The PDK used here is IHP SG13G2 with a modified .lib file: the timing, capacitance and power values were changed, while the .lef, .gds and wire RC files are unchanged. All results below are for the modified .lib, and differ from what the original PDK gives.

--- src/rtl/uart_tx_arb_pkg.sv ---
// Shared types and default sizing for the UART transmitter arbiter.
package uart_tx_arb_pkg;

  typedef enum logic {
    IDLE = 1'b0,
    BUSY = 1'b1
  } arb_state_t;

  localparam int N_SRC       = 4;
  localparam int ARB_TIMEOUT = 1024;

endpackage

--- src/rtl/uart_tx_arbiter_rr_pick.sv ---
// Round-robin first-one search: lowest request index at or above ptr, modulo N.
module rr_pick #(
  parameter int N   = 4,
  parameter int IDW = $clog2(N)
) (
  input  logic [N-1:0]   req,
  input  logic [IDW-1:0] ptr,
  output logic [IDW-1:0] pick_id,
  output logic           pick_any
);

  logic [2*N-1:0] dbl;
  logic [IDW-1:0] off;
  logic [IDW:0]   sum;

  // Rotating the doubled vector puts the request at ptr into bit 0.
  always_comb begin
    dbl      = {req, req} >> ptr;
    off      = '0;
    pick_any = 1'b0;
    for (int k = N - 1; k >= 0; k--) begin
      if (dbl[k]) begin
        off      = IDW'(k);
        pick_any = 1'b1;
      end
    end
    sum = {1'b0, ptr} + {1'b0, off};
    if (sum >= (IDW+1)'(N)) begin
      sum = sum - (IDW+1)'(N);
    end
    pick_id = sum[IDW-1:0];
  end

endmodule

--- src/rtl/uart_tx_arbiter.sv ---
// Shares one UART byte transmitter among N message sources; a grant is held
// until the message's last byte is accepted or the source goes idle too long.
module uart_tx_arbiter
  import uart_tx_arb_pkg::*;
#(
  parameter int N       = N_SRC,
  parameter int TIMEOUT = ARB_TIMEOUT,
  parameter int IDW     = $clog2(N)
) (
  input  logic             clk,
  input  logic             rstn,
  input  logic [N-1:0]     src_vld,
  input  logic [N-1:0]     src_last,
  input  logic [8*N-1:0]   src_data,
  output logic [N-1:0]     src_rdy,
  output logic             vld_tx,
  output logic [7:0]       d_tx,
  input  logic             rdy_tx,
  output logic             gnt_valid,
  output logic [IDW-1:0]   gnt_id,
  output logic             timeout_pulse
);

  localparam int CW = (TIMEOUT > 0) ? $clog2(TIMEOUT + 1) : 1;

  arb_state_t     state, state_nxt;
  logic [IDW-1:0] ptr, ptr_nxt;
  logic [IDW-1:0] gnt_id_nxt;
  logic           gnt_valid_nxt;
  logic           pulse_nxt;
  logic [CW-1:0]  idle_cnt, idle_cnt_nxt;

  logic [IDW-1:0] pick_id;
  logic           pick_any;
  logic           sel_vld;
  logic           sel_last;
  logic           xfer;
  logic [IDW-1:0] ptr_inc;

  rr_pick #(.N(N), .IDW(IDW)) u_pick (
    .req      (src_vld),
    .ptr      (ptr),
    .pick_id  (pick_id),
    .pick_any (pick_any)
  );

  assign sel_vld  = src_vld[gnt_id];
  assign sel_last = src_last[gnt_id];
  assign d_tx     = src_data[{gnt_id, 3'b000} +: 8];
  assign xfer     = (state == BUSY) && sel_vld && rdy_tx;
  // Explicit wrap keeps non-power-of-two source counts correct.
  assign ptr_inc  = (gnt_id == IDW'(N - 1)) ? '0 : gnt_id + 1'b1;

  always_comb begin
    state_nxt     = state;
    ptr_nxt       = ptr;
    gnt_id_nxt    = gnt_id;
    gnt_valid_nxt = gnt_valid;
    pulse_nxt     = 1'b0;
    idle_cnt_nxt  = idle_cnt;
    vld_tx        = 1'b0;
    src_rdy       = '0;
    case (state)
      IDLE: begin
        idle_cnt_nxt = '0;
        if (pick_any) begin
          gnt_id_nxt    = pick_id;
          gnt_valid_nxt = 1'b1;
          state_nxt     = BUSY;
        end
      end
      BUSY: begin
        vld_tx          = sel_vld;
        src_rdy[gnt_id] = rdy_tx;
        if (xfer) begin
          idle_cnt_nxt = '0;
          if (sel_last) begin
            state_nxt     = IDLE;
            gnt_valid_nxt = 1'b0;
            ptr_nxt       = ptr_inc;
          end
        end else if (!sel_vld && (TIMEOUT != 0)) begin
          // Revoke one cycle early so the pulse lands exactly TIMEOUT cycles
          // after valid dropped; back-pressure (valid high) only holds the count.
          if (idle_cnt == CW'(TIMEOUT - 1)) begin
            state_nxt     = IDLE;
            gnt_valid_nxt = 1'b0;
            ptr_nxt       = ptr_inc;
            pulse_nxt     = 1'b1;
            idle_cnt_nxt  = '0;
          end else begin
            idle_cnt_nxt = idle_cnt + 1'b1;
          end
        end
      end
    endcase
  end

  always_ff @(posedge clk or negedge rstn) begin
    if (!rstn) begin
      state         <= IDLE;
      ptr           <= '0;
      gnt_id        <= '0;
      gnt_valid     <= 1'b0;
      timeout_pulse <= 1'b0;
      idle_cnt      <= '0;
    end else begin
      state         <= state_nxt;
      ptr           <= ptr_nxt;
      gnt_id        <= gnt_id_nxt;
      gnt_valid     <= gnt_valid_nxt;
      timeout_pulse <= pulse_nxt;
      idle_cnt      <= idle_cnt_nxt;
    end
  end

endmodule

--- config.mk ---
export PLATFORM = ihp-sg13g2
export DESIGN_NAME = uart_tx_arbiter
export DESIGN_NICKNAME = d
export VERILOG_FILES = /design/src/rtl/uart_tx_arb_pkg.sv /design/src/rtl/uart_tx_arbiter_rr_pick.sv /design/src/rtl/uart_tx_arbiter.sv
export SDC_FILE = /design/constraint.sdc
export NUM_CORES = 1
export LEC_CHECK = 0
export BUFFER_PORTS_ARGS = -buffer_cell sg13g2_buf_2
export CAP_MARGIN = 0
export CORE_AREA = 20 20 89 92
export DETAILED_ROUTE_END_ITERATION = 7
export DIE_AREA = 0 0 109 112
export LIB_FILES = /design/modified/sg13g2_stdcell_typ_1p20V_25C.lib
export PLACE_DENSITY = 0.83
export SLEW_MARGIN = 20
export SYNTH_ARGS = -nofsm -noshare
export SYNTH_HDL_FRONTEND = slang
export SYNTH_HIERARCHICAL = 1
export SYNTH_SLANG_ARGS = --single-unit
export TNS_END_PERCENT = 30
--- constraint.sdc ---
create_clock -name clk -period 1.6 [get_ports clk]
set_clock_uncertainty 0.05 [all_clocks]
set_input_delay 0.08 -clock clk [delete_from_list [all_inputs] [get_ports clk]]
set_output_delay 0.08 -clock clk [all_outputs]
set_load 0.02 [all_outputs]
--- ihp-sg13g2_excerpts/config.mk ---
# Some lines of ihp-sg13g2/config.mk
# The design's config.mk overrides what is set with ?=.
export DONT_USE_CELLS += \
sg13g2_lgcp_1 \
sg13g2_sighold \
sg13g2_slgcp_1 \
sg13g2_dfrbp_2
export IO_PLACER_V ?= Metal2
export IO_PLACER_H ?= Metal3
export MIN_ROUTING_LAYER    ?= Metal2
export MAX_ROUTING_LAYER    ?= Metal5
--- ihp-sg13g2_excerpts/tech.lef ---
# Some lines of ihp-sg13g2/lef/sg13g2_tech.lef
LAYER Metal1
  TYPE ROUTING ;
  DIRECTION HORIZONTAL ;
  PITCH 0.42 ;
  WIDTH 0.16 ;
END Metal1
LAYER Metal2
  TYPE ROUTING ;
  DIRECTION VERTICAL ;
  PITCH 0.48 ;
  WIDTH 0.20 ;
END Metal2
LAYER Metal3
  TYPE ROUTING ;
  DIRECTION HORIZONTAL ;
  PITCH 0.42 ;
  WIDTH 0.20 ;
END Metal3
LAYER Metal4
  TYPE ROUTING ;
  DIRECTION VERTICAL ;
  PITCH 0.48 ;
  WIDTH 0.20 ;
END Metal4
LAYER Metal5
  TYPE ROUTING ;
  DIRECTION HORIZONTAL ;
  PITCH 0.42 ;
  WIDTH 0.20 ;
END Metal5
# Some lines of ihp-sg13g2/lef/sg13g2_stdcell.lef
SITE CoreSite
  CLASS CORE ;
  SIZE 0.48 BY 3.78 ;
END CoreSite
--- ihp-sg13g2_excerpts/setRC.tcl ---
# Some lines of ihp-sg13g2/setRC.tcl
# Resistance in kohm and capacitance in pF, per um of wire. Final timing uses extracted values instead.
set_layer_rc -layer Metal2 -resistance 2.53519E-03 -capacitance 1.69121E-04
set_layer_rc -layer Metal3 -resistance 1.54329E-03 -capacitance 1.82832E-04
set_layer_rc -layer Metal4 -resistance 6.31424E-04 -capacitance 1.66454E-04
set_layer_rc -layer Metal5 -resistance 6.84051E-04 -capacitance 8.57431E-05
set_wire_rc -signal -resistance 2.07259E-03 -capacitance 1.73072E-04
set_wire_rc -clock -resistance 2.48603E-03 -capacitance 1.44812E-04
--- ihp-sg13g2_excerpts/modified/cells.lib ---
/* modified .lib: these are not the original PDK's values */
/* An excerpt, not the whole library; the values are the modified ones that the flow read. Cells:
   for some kinds of gate, the type with the most total area after synthesis of run 1. It also
   covers part of the worst setup path after layout of run 1. Delay tables are given for some arcs
   of that path, cut to the rows and columns near its slews and loads. Of an arc's conditions, only
   those that set its delay on the path are kept. Further tables are examples, with their first few
   index points only. Other cells, attributes and tables are omitted. */
/* /design/modified/sg13g2_stdcell_typ_1p20V_25C.lib (modified) */
library (sg13g2_stdcell_typ_1p20V_25C) {
  delay_model : table_lookup;
  capacitive_load_unit (1,pf);
  leakage_power_unit : "1pW";
  time_unit : "1ns";
  voltage_unit : "1V";
  nom_voltage : 1.2;
  power_lut_template (POWER_7x7ds1) {
    variable_1 : input_transition_time;
    variable_2 : total_output_net_capacitance;
  }
  lu_table_template (TIMING_DELAY_7x7ds1) {
    variable_1 : input_net_transition;
    variable_2 : total_output_net_capacitance;
  }
  power_lut_template (passive_POWER_7x1ds1) {
    variable_1 : input_transition_time;
  }
  cell (sg13g2_a21oi_1) {
    area : 9.072;
    cell_leakage_power : 77.8444;
    pin (Y) {
      direction : "output";
      function : "!((A1*A2)+B1)";
      timing () {
        related_pin : "A1";
        timing_sense : negative_unate;
        timing_type : combinational;
        cell_rise (TIMING_DELAY_7x7ds1) {
          index_1 ("0.0186, 0.0966");
          index_2 ("0.001, 0.0234, 0.039");
          values ( \
            "0.03659, 0.139388, 0.209614", \
            "0.0566653, 0.164706, 0.235263" \
          );
        }
      }
      internal_power () {
        related_pin : "B1";
        rise_power (POWER_7x7ds1) {
          index_1 ("0.0186, 0.0966, 0.174");
          index_2 ("0.001, 0.0234, 0.039");
          values ( \
            "0.00213864, 0.00256534, 0.00252598", \
            "0.00208195, 0.00232801, 0.00237381", \
            "0.00222881, 0.00225501, 0.00231175" \
          );
        }
      }
    }
    pin (A1) {
      direction : "input";
      capacitance : 0.00250155;
      rise_capacitance : 0.00247831;
      fall_capacitance : 0.00252479;
    }
    pin (A2) {
      direction : "input";
      capacitance : 0.00253108;
      rise_capacitance : 0.00256953;
      fall_capacitance : 0.00249262;
    }
    pin (B1) {
      direction : "input";
      capacitance : 0.00238898;
      rise_capacitance : 0.0024475;
      fall_capacitance : 0.00233047;
    }
  }
  cell (sg13g2_and4_1) {
    area : 14.5152;
    cell_leakage_power : 98.7408;
    pin (X) {
      direction : "output";
      function : "(A*B*C*D)";
      timing () {
        related_pin : "A";
        timing_sense : positive_unate;
        timing_type : combinational;
        cell_rise (TIMING_DELAY_7x7ds1) {
          index_1 ("0.0186, 0.0966, 0.174");
          index_2 ("0.001, 0.0234");
          values ( \
            "0.135402, 0.234013", \
            "0.171193, 0.270621", \
            "0.200426, 0.300945" \
          );
        }
      }
    }
    pin (A) {
      direction : "input";
      capacitance : 0.00215649;
      rise_capacitance : 0.00214432;
      fall_capacitance : 0.00216866;
    }
    pin (B) {
      direction : "input";
      capacitance : 0.00227117;
      rise_capacitance : 0.00230254;
      fall_capacitance : 0.00223979;
    }
    pin (C) {
      direction : "input";
      capacitance : 0.00226698;
      rise_capacitance : 0.00230682;
      fall_capacitance : 0.00222714;
    }
    pin (D) {
      direction : "input";
      capacitance : 0.00227423;
      rise_capacitance : 0.00232266;
      fall_capacitance : 0.00222579;
    }
  }
  cell (sg13g2_buf_1) {
    area : 7.2576;
    cell_leakage_power : 62.8807;
    pin (X) {
      direction : "output";
      function : "A";
      timing () {
        related_pin : "A";
        timing_sense : positive_unate;
        timing_type : combinational;
        cell_rise (TIMING_DELAY_7x7ds1) {
          index_1 ("0.0966, 0.174");
          index_2 ("0.0234, 0.039");
          values ( \
            "0.168628, 0.217949", \
            "0.19298, 0.242208" \
          );
        }
      }
    }
    pin (A) {
      direction : "input";
      capacitance : 0.00181071;
      rise_capacitance : 0.00183418;
      fall_capacitance : 0.00178724;
    }
  }
  cell (sg13g2_buf_2) {
    area : 9.072;
    pin (X) {
      direction : "output";
      function : "A";
      timing () {
        related_pin : "A";
        timing_sense : positive_unate;
        timing_type : combinational;
        cell_rise (TIMING_DELAY_7x7ds1) {
          index_1 ("0.0966, 0.174");
          index_2 ("0.0468, 0.078");
          values ( \
            "0.186137, 0.235537", \
            "0.215185, 0.264661" \
          );
        }
        cell_fall (TIMING_DELAY_7x7ds1) {
          index_1 ("0.0186, 0.0966");
          index_2 ("0.001, 0.0468, 0.078");
          values ( \
            "0.0689839, 0.138502, 0.178208", \
            "0.109981, 0.180968, 0.22077" \
          );
        }
      }
    }
    pin (A) {
      direction : "input";
      capacitance : 0.00209541;
      rise_capacitance : 0.0021304;
      fall_capacitance : 0.00206042;
    }
  }
  cell (sg13g2_dfrbpq_1) {
    area : 48.9888;
    cell_leakage_power : 561.568;
    pin (Q) {
      direction : "output";
      function : "IQ";
      timing () {
        related_pin : "CLK";
        timing_sense : non_unate;
        timing_type : rising_edge;
        cell_rise (TIMING_DELAY_7x7ds1) {
          index_1 ("0.0186, 0.0966, 0.174");
          index_2 ("0.001, 0.0234, 0.039");
          values ( \
            "0.181322, 0.257005, 0.307252", \
            "0.224904, 0.301254, 0.351635", \
            "0.25468, 0.33089, 0.381258" \
          );
        }
      }
    }
    pin (CLK) {
      direction : "input";
      capacitance : 0.00246502;
      rise_capacitance : 0.00264272;
      fall_capacitance : 0.00225769;
      internal_power () {
        rise_power (passive_POWER_7x1ds1) {
          index_1 ("0.0186, 0.0966, 0.174");
          values ( \
            "0.00773276, 0.00746235, 0.00748083" \
          );
        }
      }
    }
    pin (D) {
      direction : "input";
      capacitance : 0.00126346;
      rise_capacitance : 0.00125448;
      fall_capacitance : 0.00127245;
    }
    pin (RESET_B) {
      direction : "input";
      capacitance : 0.00452713;
      rise_capacitance : 0.00453597;
      fall_capacitance : 0.00451976;
    }
    ff (IQ,IQN) {
      clear : "RESET_B'";
      clocked_on : "CLK";
      next_state : "D";
    }
  }
  cell (sg13g2_inv_1) {
    area : 5.4432;
    cell_leakage_power : 42.2121;
    pin (Y) {
      direction : "output";
      function : "!(A)";
      timing () {
        related_pin : "A";
        timing_sense : negative_unate;
        timing_type : combinational;
        cell_rise (TIMING_DELAY_7x7ds1) {
          index_1 ("0.0186, 0.0966");
          index_2 ("0.001, 0.0234, 0.039");
          values ( \
            "0.0275567, 0.113762, 0.171704", \
            "0.0533768, 0.170688, 0.230938" \
          );
        }
      }
    }
    pin (A) {
      direction : "input";
      capacitance : 0.00232263;
      rise_capacitance : 0.00236455;
      fall_capacitance : 0.00228073;
    }
  }
  cell (sg13g2_mux4_1) {
    area : 38.1024;
    cell_leakage_power : 371.98;
    pin (X) {
      direction : "output";
      function : "(A0*(!S0*!S1))+(A1*(S0*!S1))+(A2*(!S0*S1))+(A3*(S0*S1))";
      timing () {
        related_pin : "S0";
        timing_sense : negative_unate;
        timing_type : combinational;
        when : "(A2 * !A3 * S1)";
        cell_fall (TIMING_DELAY_7x7ds1) {
          index_1 ("0.0966, 0.174");
          index_2 ("0.001, 0.0234, 0.039");
          values ( \
            "0.325855, 0.438171, 0.494235", \
            "0.360962, 0.473156, 0.528611" \
          );
        }
      }
      internal_power () {
        related_pin : "S1";
        rise_power (POWER_7x7ds1) {
          index_1 ("0.0186, 0.0966");
          index_2 ("0.001, 0.0234, 0.039");
          values ( \
            "0.00401569, 0.00417726, 0.00420194", \
            "0.00417413, 0.00436983, 0.00438268" \
          );
        }
      }
    }
    pin (A0) {
      direction : "input";
      capacitance : 0.00253198;
      rise_capacitance : 0.00257155;
      fall_capacitance : 0.00249242;
    }
    pin (A1) {
      direction : "input";
      capacitance : 0.00251136;
      rise_capacitance : 0.0025485;
      fall_capacitance : 0.00247424;
    }
    pin (A2) {
      direction : "input";
      capacitance : 0.00253076;
      rise_capacitance : 0.00256875;
      fall_capacitance : 0.00249276;
    }
    pin (A3) {
      direction : "input";
      capacitance : 0.00258696;
      rise_capacitance : 0.00262388;
      fall_capacitance : 0.00255002;
    }
    pin (S0) {
      direction : "input";
      capacitance : 0.00750639;
      rise_capacitance : 0.0089459;
      fall_capacitance : 0.00606688;
    }
    pin (S1) {
      direction : "input";
      capacitance : 0.00456643;
      rise_capacitance : 0.0046167;
      fall_capacitance : 0.00451615;
    }
  }
  cell (sg13g2_nand2_1) {
    area : 7.2576;
    cell_leakage_power : 69.0588;
    pin (Y) {
      direction : "output";
      function : "!(A*B)";
      timing () {
        related_pin : "A";
        timing_sense : negative_unate;
        timing_type : combinational;
        cell_rise (TIMING_DELAY_7x7ds1) {
          index_1 ("0.0186, 0.0966");
          index_2 ("0.001, 0.0234, 0.039");
          values ( \
            "0.0188559, 0.072094, 0.10798", \
            "0.0362756, 0.107496, 0.144662" \
          );
        }
      }
    }
    pin (A) {
      direction : "input";
      capacitance : 0.00196243;
      rise_capacitance : 0.0019908;
      fall_capacitance : 0.00193407;
    }
    pin (B) {
      direction : "input";
      capacitance : 0.00202512;
      rise_capacitance : 0.0021053;
      fall_capacitance : 0.00194494;
    }
  }
  cell (sg13g2_nor2_1) {
    area : 7.2576;
    cell_leakage_power : 75.4604;
    pin (Y) {
      direction : "output";
      function : "!(A+B)";
      timing () {
        related_pin : "A";
        timing_sense : negative_unate;
        timing_type : combinational;
        cell_rise (TIMING_DELAY_7x7ds1) {
          index_1 ("0.0186, 0.0966");
          index_2 ("0.001, 0.0234");
          values ( \
            "0.0352362, 0.14525", \
            "0.0551129, 0.171394" \
          );
        }
      }
    }
    pin (A) {
      direction : "input";
      capacitance : 0.00246295;
      rise_capacitance : 0.00243987;
      fall_capacitance : 0.00248604;
    }
    pin (B) {
      direction : "input";
      capacitance : 0.00236444;
      rise_capacitance : 0.00242414;
      fall_capacitance : 0.00230473;
    }
  }
  cell (sg13g2_o21ai_1) {
    area : 9.072;
    cell_leakage_power : 130.439;
    pin (Y) {
      direction : "output";
      function : "!((A1+A2)*B1)";
      timing () {
        related_pin : "A1";
        timing_sense : negative_unate;
        timing_type : combinational;
        cell_rise (TIMING_DELAY_7x7ds1) {
          index_1 ("0.0186, 0.0966, 0.174");
          index_2 ("0.001, 0.0234");
          values ( \
            "0.0882308, 0.295188", \
            "0.12586, 0.337962", \
            "0.150327, 0.37457" \
          );
        }
      }
    }
    pin (A1) {
      direction : "input";
      capacitance : 0.00286582;
      rise_capacitance : 0.00294455;
      fall_capacitance : 0.00278708;
    }
    pin (A2) {
      direction : "input";
      capacitance : 0.00283951;
      rise_capacitance : 0.00299841;
      fall_capacitance : 0.00268061;
    }
    pin (B1) {
      direction : "input";
      capacitance : 0.00272819;
      rise_capacitance : 0.00280468;
      fall_capacitance : 0.00265169;
    }
  }
  cell (sg13g2_or4_2) {
    area : 16.3296;
    cell_leakage_power : 139.47;
    pin (X) {
      direction : "output";
      function : "(A+B+C+D)";
      timing () {
        related_pin : "A";
        timing_sense : positive_unate;
        timing_type : combinational;
        cell_rise (TIMING_DELAY_7x7ds1) {
          index_1 ("0.0186, 0.0966, 0.174");
          index_2 ("0.001, 0.0468");
          values ( \
            "0.0613948, 0.121136", \
            "0.0972482, 0.157187", \
            "0.123348, 0.18471" \
          );
        }
      }
    }
    pin (A) {
      direction : "input";
      capacitance : 0.0025936;
      rise_capacitance : 0.00260439;
      fall_capacitance : 0.0025828;
    }
    pin (B) {
      direction : "input";
      capacitance : 0.00252008;
      rise_capacitance : 0.00255251;
      fall_capacitance : 0.00248765;
    }
    pin (C) {
      direction : "input";
      capacitance : 0.00248813;
      rise_capacitance : 0.00253734;
      fall_capacitance : 0.00243893;
    }
    pin (D) {
      direction : "input";
      capacitance : 0.00240184;
      rise_capacitance : 0.00250802;
      fall_capacitance : 0.00229567;
    }
  }
  cell (sg13g2_xor2_1) {
    area : 14.5152;
    cell_leakage_power : 121.979;
    pin (X) {
      direction : "output";
      function : "(A^B)";
      timing () {
        related_pin : "A";
        timing_sense : non_unate;
        timing_type : combinational;
        cell_rise (TIMING_DELAY_7x7ds1) {
          index_1 ("0.0186, 0.0966, 0.174");
          index_2 ("0.001, 0.0234, 0.039");
          values ( \
            "0.0481555, 0.156347, 0.230447", \
            "0.0716185, 0.183489, 0.25783", \
            "0.085977, 0.206337, 0.2813" \
          );
        }
      }
    }
    pin (A) {
      direction : "input";
      capacitance : 0.00448131;
      rise_capacitance : 0.00453465;
      fall_capacitance : 0.00442797;
    }
    pin (B) {
      direction : "input";
      capacitance : 0.00400578;
      rise_capacitance : 0.00406908;
      fall_capacitance : 0.00394247;
    }
  }
}
# results with the modified .lib
# [Cells and area after synthesis of run 1, for the excerpt's cell types]
[synth_cell_usage] lib_cell="dfrbpq_1" count=18 area_um2=881.8
[synth_cell_usage] lib_cell="mux4_1" count=10 area_um2=381.0
[synth_cell_usage] lib_cell="a21oi_1" count=14 area_um2=127.0
[synth_cell_usage] lib_cell="o21ai_1" count=13 area_um2=117.9
[synth_cell_usage] lib_cell="nor2_1" count=11 area_um2=79.8
[synth_cell_usage] lib_cell="nand2_1" count=9 area_um2=65.3
[synth_cell_usage] lib_cell="inv_1" count=10 area_um2=54.4
[synth_cell_usage] lib_cell="buf_1" count=5 area_um2=36.3
[synth_cell_usage] lib_cell="and4_1" count=2 area_um2=29.0
[synth_cell_usage] lib_cell="xor2_1" count=2 area_um2=29.0
[synth_cell_usage] lib_cell="or4_2" count=1 area_um2=16.3
[synth_cell_usage] lib_cell="buf_2" count=1 area_um2=9.1
[synth_cell_usage] lib_cell="types not in the excerpt (20)" count=40 area_um2=468.0
[synth_cell_usage] lib_cell="all cells" count=136 area_um2=2295.1

# [Worst setup path after layout of run 1, arc by arc]
# With extracted wires. A load is pins plus wire; the timer also models wire resistance, so a delay can differ from the table's value at that load.
[layout_launch] path_type="register -> output" launch_clock_arrival_ns=0.2053
[layout_path_arcs] lib_cell="dfrbpq_1" arc="CLK->Q" edges="rise->rise" input_wire_delay_ns=0.0000 input_slew_ns=0.0646 fanout=3 load_cap_pF=0.0215 arc_delay_ns=0.2763
[layout_path_arcs] lib_cell="buf_2" arc="A->X" edges="rise->rise" input_wire_delay_ns=0.0003 input_slew_ns=0.1095 fanout=8 load_cap_pF=0.0512 arc_delay_ns=0.1971
[layout_path_arcs] lib_cell="buf_1" arc="A->X" edges="rise->rise" input_wire_delay_ns=0.0008 input_slew_ns=0.1258 fanout=6 load_cap_pF=0.0338 arc_delay_ns=0.2106
[layout_path_arcs] lib_cell="mux4_1" arc="S0->X" edges="rise->fall" input_wire_delay_ns=0.0003 input_slew_ns=0.1622 fanout=1 load_cap_pF=0.0025 arc_delay_ns=0.3630
[layout_path_arcs] lib_cell="buf_2" arc="A->X" edges="fall->fall" input_wire_delay_ns=0.0000 input_slew_ns=0.0530 fanout=1 load_cap_pF=0.0274 arc_delay_ns=0.1272
[layout_path_end] arrival_ns=1.3812 required_time_ns=1.4700 slack_ns=0.0888

# results with the modified .lib
==> reports/metrics.cfg, run 1 <==
[run_status]
status=completed

[power]
p_per_area_mw_per_mm2=502.7
power_leakage_nw=132.2
ir_drop_mv=3.666

[die]
initial_core_util_pct=49.15
rows=18
fp.dieH_um=112
die_w_um=109
tap_cells=0
coreArea_sq_mm=0.004670
die-area_sq_mm=0.01221
io-pin-count=60

[placed_design]
portBuffers=59
dp_hpwl_mm=4.921
place_congestion=0.6632
dpl_cell_area_sq_mm=0.002827

[detailed_routing]
viasPerCell=6.063
wl_metal3_mm=2.652
routed_wl_mm=5.706
drc=0
drt-metal2-wl_mm=2.928
ant_nets=0
wire_per_inst_um=27.83
vias=1243
drt_pass1_iterations=4
drt_iter0_drc=126
route.metal4.wl_um=125

[synthesis]
postSynthNetCount=179
ys_seq_area_share_pct=38.42
netlist_area_sq_mm=0.002295
synth.area.top_cells=dfrbpq_1 (38%), mux4_1 (17%), a21oi_1 (5.5%)
synth_top_cell_by_area=dfrbpq_1
ys_types=32
synth_top_area_share_pct=38.42
synth_seq_cells=18
synth.most_common_cell=dfrbpq_1
synth_common_cells=dfrbpq_1 (18), a21oi_1 (14), o21ai_1 (13)
avgSynthCellArea_sq_um=16.88
yosys_warnings=4
ys.flop_type=dfrbpq_1
postSynthCellCount=136

[clock_tree]
clkTransAtPathRegs_ns=0.06
clock_latency_ns=0.21
cts-root-buf=buf_2
clock_path_buffers=2
cts_hold_buf=0
cts_inserted_buffers=5
cts_htree_levels=2
cts.sinks=18
cts_setup_buffers=0
cts_tree=done

[timing]
setup_viol=0
hold_viol=0
report.final.slew_viol_count=0
timing.fmax_mhz=661.7
drv_fanout=0
slew_headroom_pct=90.82
rsz0062_at_grt=false
hold_ws_ns=0.07378
tightest_slew_ns=0.2303
period_share_pct=94.45
timing.final.crit_period_ns=1.511
setup_tns_ns=0

[grt]
grt_pass1_wl_mm=8.870
track_usage_pct=6.604
grt_pass1_vias=1306
grt_max_degree=9
antenna_found_initial=0
grt_overflow_total=0

[worst_setup_path]
critPathMaxFanout=8
rr_worst_depth=5
rr_endpoint=idle_cnt[3]$_DFFE_PN0P_
cp-start-kind=flip-flop
r2r_slack_ns=0.16
worstReg2RegStart=gnt_id[0]$_DFFE_PN0P_
worstPathArrival_ns=1.38
crit_required_ns=1.47
crit_type=flip-flop to output port
setup.worst_path.end_class=output port

[finish]
final-seq-area_sq_um=883.6
layout-drive-gt1-share_pct=35.61
utilization_pct=61.93
antenna_cells=0
final_area_sq_mm=0.002892
nets=248
multi_input_area_sq_mm=0.001257
area_delta_synth_final_pct=26.01
nFillCells=245

[flow_run]
max_cap_violations=0

[hold_path]
hp-class=primary input to async pin

==> flip-flops by register name, indices dropped and copies added, names as in the netlist <==
name           cells
idle_cnt          11
gnt_id             2
ptr                2
gnt_valid          1
state              1
timeout_pulse      1
==> logic make-up (layout without fill, tap and decap cells) <==
logic type,after synthesis,count (layout),synth area share (%)
buffers and inverters,20,89,6.799
xor gates and xnor gates,3,3,1.897
muxes,13,13,18.97
DFF,18,18,38.42
and+or+nand+nor,49,49,19.84
AOI/OAI and AO/OA,33,33,14.07
==> how the worst max path moves through the flow <==
stage                                   end  cells after the start  slack (ns)                   from
finish                              d_tx[0]                      4        0.09  gnt_id[0]$_DFFE_PN0P_
global route                         vld_tx                      5       0.004  gnt_id[0]$_DFFE_PN0P_
CTS                                  vld_tx                      5       0.002  gnt_id[0]$_DFFE_PN0P_
detailed placement  idle_cnt[3]$_DFFE_PN0P_                      5        0.18  gnt_id[0]$_DFFE_PN0P_
global placement                    d_tx[5]                      4        0.24  gnt_id[1]$_DFFE_PN0P_
floorplan                ptr[1]$_DFFE_PN0P_                      4        0.23  gnt_id[0]$_DFFE_PN0P_
==> placed cells by master, fill, tap and decap left out, types with 2 or more instances in the layout <==
master,Yosys,routed
a21oi_1,14,14
a221oi_1,3,3
a22oi_1,2,2
and3_1,2,2
and4_1,2,2
buf_1,5,8
buf_2,1,67
dfrbpq_1,18,17
inv_1,10,11
inv_2,1,2
mux2_1,3,3
mux4_1,10,10
nand2_1,9,9
nand3_1,7,7
nand4_1,4,4
nor2_1,11,11
nor2b_1,5,5
nor3_1,2,2
o21ai_1,13,13
xor2_1,2,2
==> layer usage <==
metal / GRT usage [%] / vias up / part of all wire (%)
Metal1: - / 658 / -
Metal2: 17.15 / 555 / 51
Metal3: 10.25 / 30 / 46
Metal4: 0 / 0 / 2.2
Metal5: 0 / - / 0
==> report_power, final <==
part / switching, mW / internal (mW)
registers: 0.0712 / 0.513
logic: 0.428 / 0.297
clock network: 0.0939 / 0.0509
total: 0.593 / 0.861
==> worst max-delay path, cell delays in order, from the launching register on <==
cell and delay [ns]:
dfrbpq_1 0.28, buf_2 0.20, buf_1 0.21, mux4_1 0.36, buf_2 0.13
==> cell type report <==
cell class,instances,area share (%)
Multi-Input combinational cell,98,43.48
Sequential cell,18,30.55
Timing Repair Buffer,70,21.46
Inverter,12,2.572
Clock buffer,5,1.568
Clock inverter,2,0.3764
==> per-stage QoR <==
stage          total power, mW  std cells  setup slack (ns)
2_1_floorplan            1.071        136            0.2333
3_3_place_gp             1.270        198            0.2397
3_5_place_dp             1.305        198            0.1796
4_1_cts                  1.453        205          0.002197
5_1_grt                  1.556        205          0.004325
6_report                 1.454        205           0.08879
==> timing repair <==
| item | in CTS | in global routing |
|---|---|---|
| endpoints found under the hold margin | 0 | 0 |
| setup endpoints to repair | 4 | 4 |
| resized for setup | 2 | 3 |
No activity file was read; power rests on OpenSTA's default activity.
==> run 2, diff against run 1 <==
- ABC_AREA: unset -> 1
- CORE_AREA: 20 20 89 92 -> 20 20 93 96
- DIE_AREA: 0 0 109 112 -> 0 0 113 116
- PLACE_DENSITY: 0.83 -> 0.84
# results with the modified .lib
==> reports/metrics.cfg, run 2 <==
[power]
intPower_uw=957.6
clkPwrFrac_pct=9.9
swShare_pct=47.39
p_sw_uw=862.6
p_per_area_mw_per_mm2=555.5
p_comb_share_pct=56.9
ir_drop_mv=7.989
power_leakage_nw=140.5
pwr-share-seq_pct=33.3
p_total_mw=1.820

[clock_tree]
cts_tree=done
ctsResizeCount=0
cts_inserted_buffers=5
cts_setup_buffers=0
cts.sinks=18
cts-root-buf=buf_4
clock_latency_ns=0.20
clkTransAtPathRegs_ns=0.04
cts_hold_buf=0
clock_path_buffers=2
cts_htree_levels=2

[detailed_routing]
wire_per_inst_um=20.80
ant_nets=0
drt_iter0_drc=50
vias=1584
drc=0
drt_pass1_iterations=4
viasPerCell=5.538
routed_wl_mm=5.948

[worst_setup_path]
cpMaxStageDelayCell=dfrbpq_1
crit_required_ns=1.47
slowest_delay_ns=0.36
setup.worst_path.end_class=output port
cp-start-kind=flip-flop
crit_type=flip-flop to output port
critPathMaxFanout=8
worstPathArrival_ns=1.13
crit_chain=inv_8, nor2_2, buf_1, a22oi_1, nand3_1, buf_2

[finish]
layout-drive-gt1-share_pct=37.06
utilization_pct=62.95
largestRegisters=idle_cnt: 11 flops, gnt_id: 2 flops, ptr: 2 flops
layout_common_cells=nand2_1 (65), buf_2 (59), nand2_2 (23), nor2_1 (19), dfrbpq_1 (18)
nets=329
regMostFlops=idle_cnt
final_common_cell=nand2_1
antenna_cells=0
nFillCells=301
area_delta_synth_final_pct=21.78
largest_reg_flops=11

[timing]
period_share_pct=78.61
tightest_slew_ns=0.2405
drv_fanout=0
setup_tns_ns=0
hold_ws_ns=0.03224
hold_viol=0
timing.fmax_mhz=795.1
timing.final.crit_period_ns=1.258
setup_viol=0
slew_headroom_pct=90.41
rsz0062_at_grt=false
fin_ws_ns=0.3423
report.final.slew_viol_count=0

[grt]
grt_max_degree=9
grt_pass1_wl_mm=9.568
track_usage_pct=6.499
grt_overflow_total=0
grt_pass1_vias=1486
antenna_found_initial=0

[synthesis]
postSynthNetCount=259
ys_seq_area_share_pct=32.78
avgSynthCellArea_sq_um=12.46
synth_common_cells=nand2_1 (65), nand2_2 (23), nor2_1 (19)
synth_top_area_share_pct=32.78
synth_top_cell_by_area=dfrbpq_1
yosys_warnings=4
postSynthCellCount=216
synth.area.top_cells=dfrbpq_1 (33%), nand2_1 (18%), nand2_2 (9.3%)
ys_types=23
synth_seq_cells=18
netlist_area_sq_mm=0.002691
synth.most_common_cell=nand2_1
ys.flop_type=dfrbpq_1

[die]
die-area_sq_mm=0.01311
coreArea_sq_mm=0.005206
rows=19
die_w_um=113
fp.dieH_um=116
io-pin-count=60
tap_cells=0
initial_core_util_pct=51.69

[placed_design]
portBuffers=59
place_congestion=0.5004
dp_hpwl_mm=5.133
post-place-ws_ns=0.3870

[hold_path]
hp-class=primary input to async pin

[run_status]
status=completed

[flow_run]
max_cap_violations=0

## run 2: cell types whose count changed after synthesis, sizes merged, moves of 6 or more
cell and delta:
inv +6, a22oi +11, mux4 -10, nand3 +9
nor2 +14, o21ai -13, nand2 +79
## run 2: logic make-up after synthesis
logic type	after synthesis	synth area share [%]
DFF	18	32.78
and+or+nand+nor	149	47.61
buffers and inverters	21	8.296
AOI/OAI and AO/OA	27	10.77
xor gates and xnor gates	1	0.5395
## run 2: worst paths after layout
check,from,end,slack (ns),cells after the start
setup / recovery,gnt_id[0]$_DFFE_PN0P_,d_tx[2],0.34,6
hold / removal,rstn,idle_cnt[8]$_DFFE_PN0P_,0.03,1
setup reg to reg,gnt_id[0]$_DFFE_PN0P_,idle_cnt[8]$_DFFE_PN0P_,0.36,9
hold reg to reg,gnt_valid$_DFFE_PN0P_,gnt_valid$_DFFE_PN0P_,0.25,2
max in group asynchronous,rstn,idle_cnt[1]$_DFFE_PN0P_,1.16,2
min in group clk,rdy_tx,idle_cnt[4]$_DFFE_PN0P_,0.08,4
## run 2: through the flow
step                      cell area (sq um)  instances
after CTS                              3277        286
after floorplan                        2691        216
after detailed placement               3193        279
final                                  3277        286
after global placement                 3193        279
after global routing                   3277        286
## run 2: metal layers
metal   track usage [%]  part of all wire [%]  up-vias  routed length [um]
Metal3            8.249                    37       31                2217
Metal4                0                   1.8        2                 107
Metal5                0                 0.050        -                   3
Metal1                -                     -      857                   -
Metal2            18.93                    61      694                3619
## run 2: power groups by stage
stage	logic (mW)	registers [mW]	clock network (mW)
2_1_floorplan	0.751	0.596	0
3_3_place_gp	1.01	0.609	0
3_5_place_dp	1.03	0.614	0
4_1_cts	1.04	0.608	0.185
5_1_grt	1.19	0.619	0.202
6_report	1.04	0.605	0.180
## run 2: worst max-delay path, delay by kind of cell, from the launching register on
family	cells	cell delay (ns)
AND/OR/NAND/NOR	2	0.11
flip-flops	1	0.36
AO/OA/AOI/OAI	1	0.09
buffers and inverters	3	0.36
## run 2: final cells by class
class                   count  area, sq um  share of cell area (%)
multi-input cells         177         1586                   48.39
flip-flops and latches     18        881.8                   26.91
clock inverters             2        10.89                  0.3322
inverters                  18        139.7                   4.264
clock buffers               5        72.58                   2.215
repair buffers             66        586.1                   17.88
==> run 3, diff against run 2 <==
- ABC_AREA: 1 -> 0
- PLACE_DENSITY: 0.84 -> 0.79
- clock period: 1.6 -> 1.1 ns (I/O delays scaled with it)
# results with the modified .lib
==> reports/metrics.cfg, run 3 (same netlist as run 1, synthesis figures left out) <==
[detailed_routing]
ant_nets=0
vias=1459
drc=0
wire_per_inst_um=27.75
viasPerCell=6.079
drt_iter0_drc=110
routed_wl_mm=6.661
drt_pass1_iterations=4

[power]
p_sw_mw=1.002
power_leakage_nw=139.4
swShare_pct=37.24
p_per_area_mw_per_mm2=776.0
ir_drop_mv=3.322
intPower_mw=1.688
pwr-share-seq_pct=30.7
p_comb_share_pct=58.8
clkPwrFrac_pct=10.5

[clock_tree]
cts.sinks=18
clock_path_buffers=2
cts-root-buf=buf_4
clock_latency_ns=0.21
cts_inserted_buffers=5
cts_tree=done
cts_htree_levels=2
cts_hold_buf=0
clkTransAtPathRegs_ns=0.04

[timing]
setup_viol=27
period_share_pct=118.8
fin_ws_ns=-0.2066
tightest_slew_ns=0.2179
hold_ws_ns=0.04370
timing.fmax_mhz=765.4
rsz0062_at_grt=true
slew_headroom_pct=91.31
report.final.slew_viol_count=0
drv_fanout=0
timing.final.crit_period_ns=1.307
hold_viol=0

[grt]
antenna_found_initial=0
grt_max_degree=9
track_usage_pct=6.475
grt_pass1_vias=1352
grt_overflow_total=0
grt_pass1_wl_mm=9.424

[worst_setup_path]
slowest_delay_ns=0.33
rr_endpoint=ptr[1]$_DFFE_PN0P_
critPathLaunch=gnt_id[0]$_DFFE_PN0P_
crit_chain=mux4_1, buf_2, a221oi_1, mux2_1
critPathMaxFanout=3
crit_end=ptr[1]$_DFFE_PN0P_
cpMaxStageDelayCell=mux4_1
crit_required_ns=1.12
setup.worst_path.end_class=flip-flop
worstPathArrival_ns=1.33
rr_worst_depth=4
worstReg2RegStart=gnt_id[0]$_DFFE_PN0P_
cp-start-kind=flip-flop
crit_type=flip-flop to flip-flop
r2r_slack_ns=-0.21

[flow_run]
max_cap_violations=0

[placed_design]
dp_cells=224
dp_hpwl_mm=4.746
place_congestion=0.5413
post-place-ws_ns=-0.1831
portBuffers=59

[die]
die-area_sq_mm=0.01311
rows=19
coreArea_sq_mm=0.005206
tap_cells=0
fp.dieH_um=116
initial_core_util_pct=44.09
die_w_um=113
io-pin-count=60

[finish]
nets=282
fin_cells=240
layout-drive-gt1-share_pct=40.42
area_delta_synth_final_pct=50.99
regMostFlops=idle_cnt
utilization_pct=66.57
final_common_cell=buf_2
layout_common_cells=buf_2 (62), buf_1 (29), dfrbpq_1 (16), o21ai_1 (13)
largest_reg_flops=11
antenna_cells=0
largestRegisters=idle_cnt: 11 flops, gnt_id: 2 flops, ptr: 2 flops

[hold_path]
hp-class=primary input to async pin

[run_status]
status=complete, but fails checks
violations=negative setup slack

==> run 3: cell types whose count changed in the layout (fill, tap and decap cells not counted), sizes merged, moves of 4 or more <==
cell | previous run | this run
nand2b | 5 | 1
a22oi | 13 | 2
nor3 | 6 | 2
nand2 | 88 | 9
buf | 71 | 110
o21ai | 0 | 13
nand3 | 16 | 7
inv | 20 | 14
mux4 | 0 | 10
nor2 | 25 | 11
==> run 3: worst min-delay path by stage <==
| stage | slack, ns | cells after the start | to | from |
|---|---|---|---|---|
| 2_1_floorplan | 0.12 | 0 | gnt_id[1]$_DFFE_PN0P_ | rstn |
| 3_3_place_gp | 0.24 | 1 | timeout_pulse$_DFF_PN0_ | idle_cnt[10]$_DFFE_PN0P_ |
| 3_5_place_dp | 0.23 | 1 | idle_cnt[10]$_DFFE_PN0P_ | idle_cnt[9]$_DFFE_PN0P_ |
| 4_1_cts | 0.04 | 1 | idle_cnt[5]$_DFFE_PN0P_ | rstn |
| 5_1_grt | 0.05 | 1 | idle_cnt[7]$_DFFE_PN0P_ | rstn |
| 6_report | 0.04 | 1 | idle_cnt[4]$_DFFE_PN0P_ | rstn |
==> run 3: cell type report <==
class | count | area [sq um]
inverter | 12 | 83.46
sequential | 18 | 885.4
fill | 237 | 1740
clock buffer | 6 | 79.83
clock inverter | 2 | 10.89
timing repair buffer | 104 | 1109
multi-input combinational | 98 | 1297
==> run 3: layer usage <==
metal   routed length (um)  vias up  GRT usage [%]
Metal1                   -      732              -
Metal2                3538      657          16.86
Metal3                2911       65          9.787
Metal4                 201        5              0
Metal5                  10        -              0
==> run 3: metrics by stage <==
stage / area [sq um] / TNS, ns / power (mW)
floorplan: 2297 / -1.894 / 1.560
global placement: 3025 / -2.436 / 1.946
detailed placement: 3025 / -2.828 / 1.966
CTS: 3440 / -3.267 / 2.625
global route: 3466 / -5.266 / 2.846
finish: 3466 / -3.534 / 2.689
==> run 3: repair_timing <==
action | in CTS | in global routing
setup buffers | 9 | 0
pin swaps | 6 | 3
endpoints found under the setup margin | 29 | 28
gates resized for setup | 38 | 5
==> run 3: power groups by stage <==
stage	Clock (mW)	Sequential (mW)	Combinational (mW)
2_1_floorplan	0	0.840	0.720
3_3_place_gp	0	0.827	1.12
3_5_place_dp	0	0.831	1.14
4_1_cts	0.280	0.828	1.52
5_1_grt	0.309	0.839	1.70
6_report	0.282	0.826	1.58
==> run 3: worst max-delay path: cells and delay by family (launching register included) <==
family | cells | cell delay (ns)
muxes | 2 | 0.61
DFF | 1 | 0.23
buffers and inverters | 1 | 0.11
AOI/OAI and AO/OA | 1 | 0.18
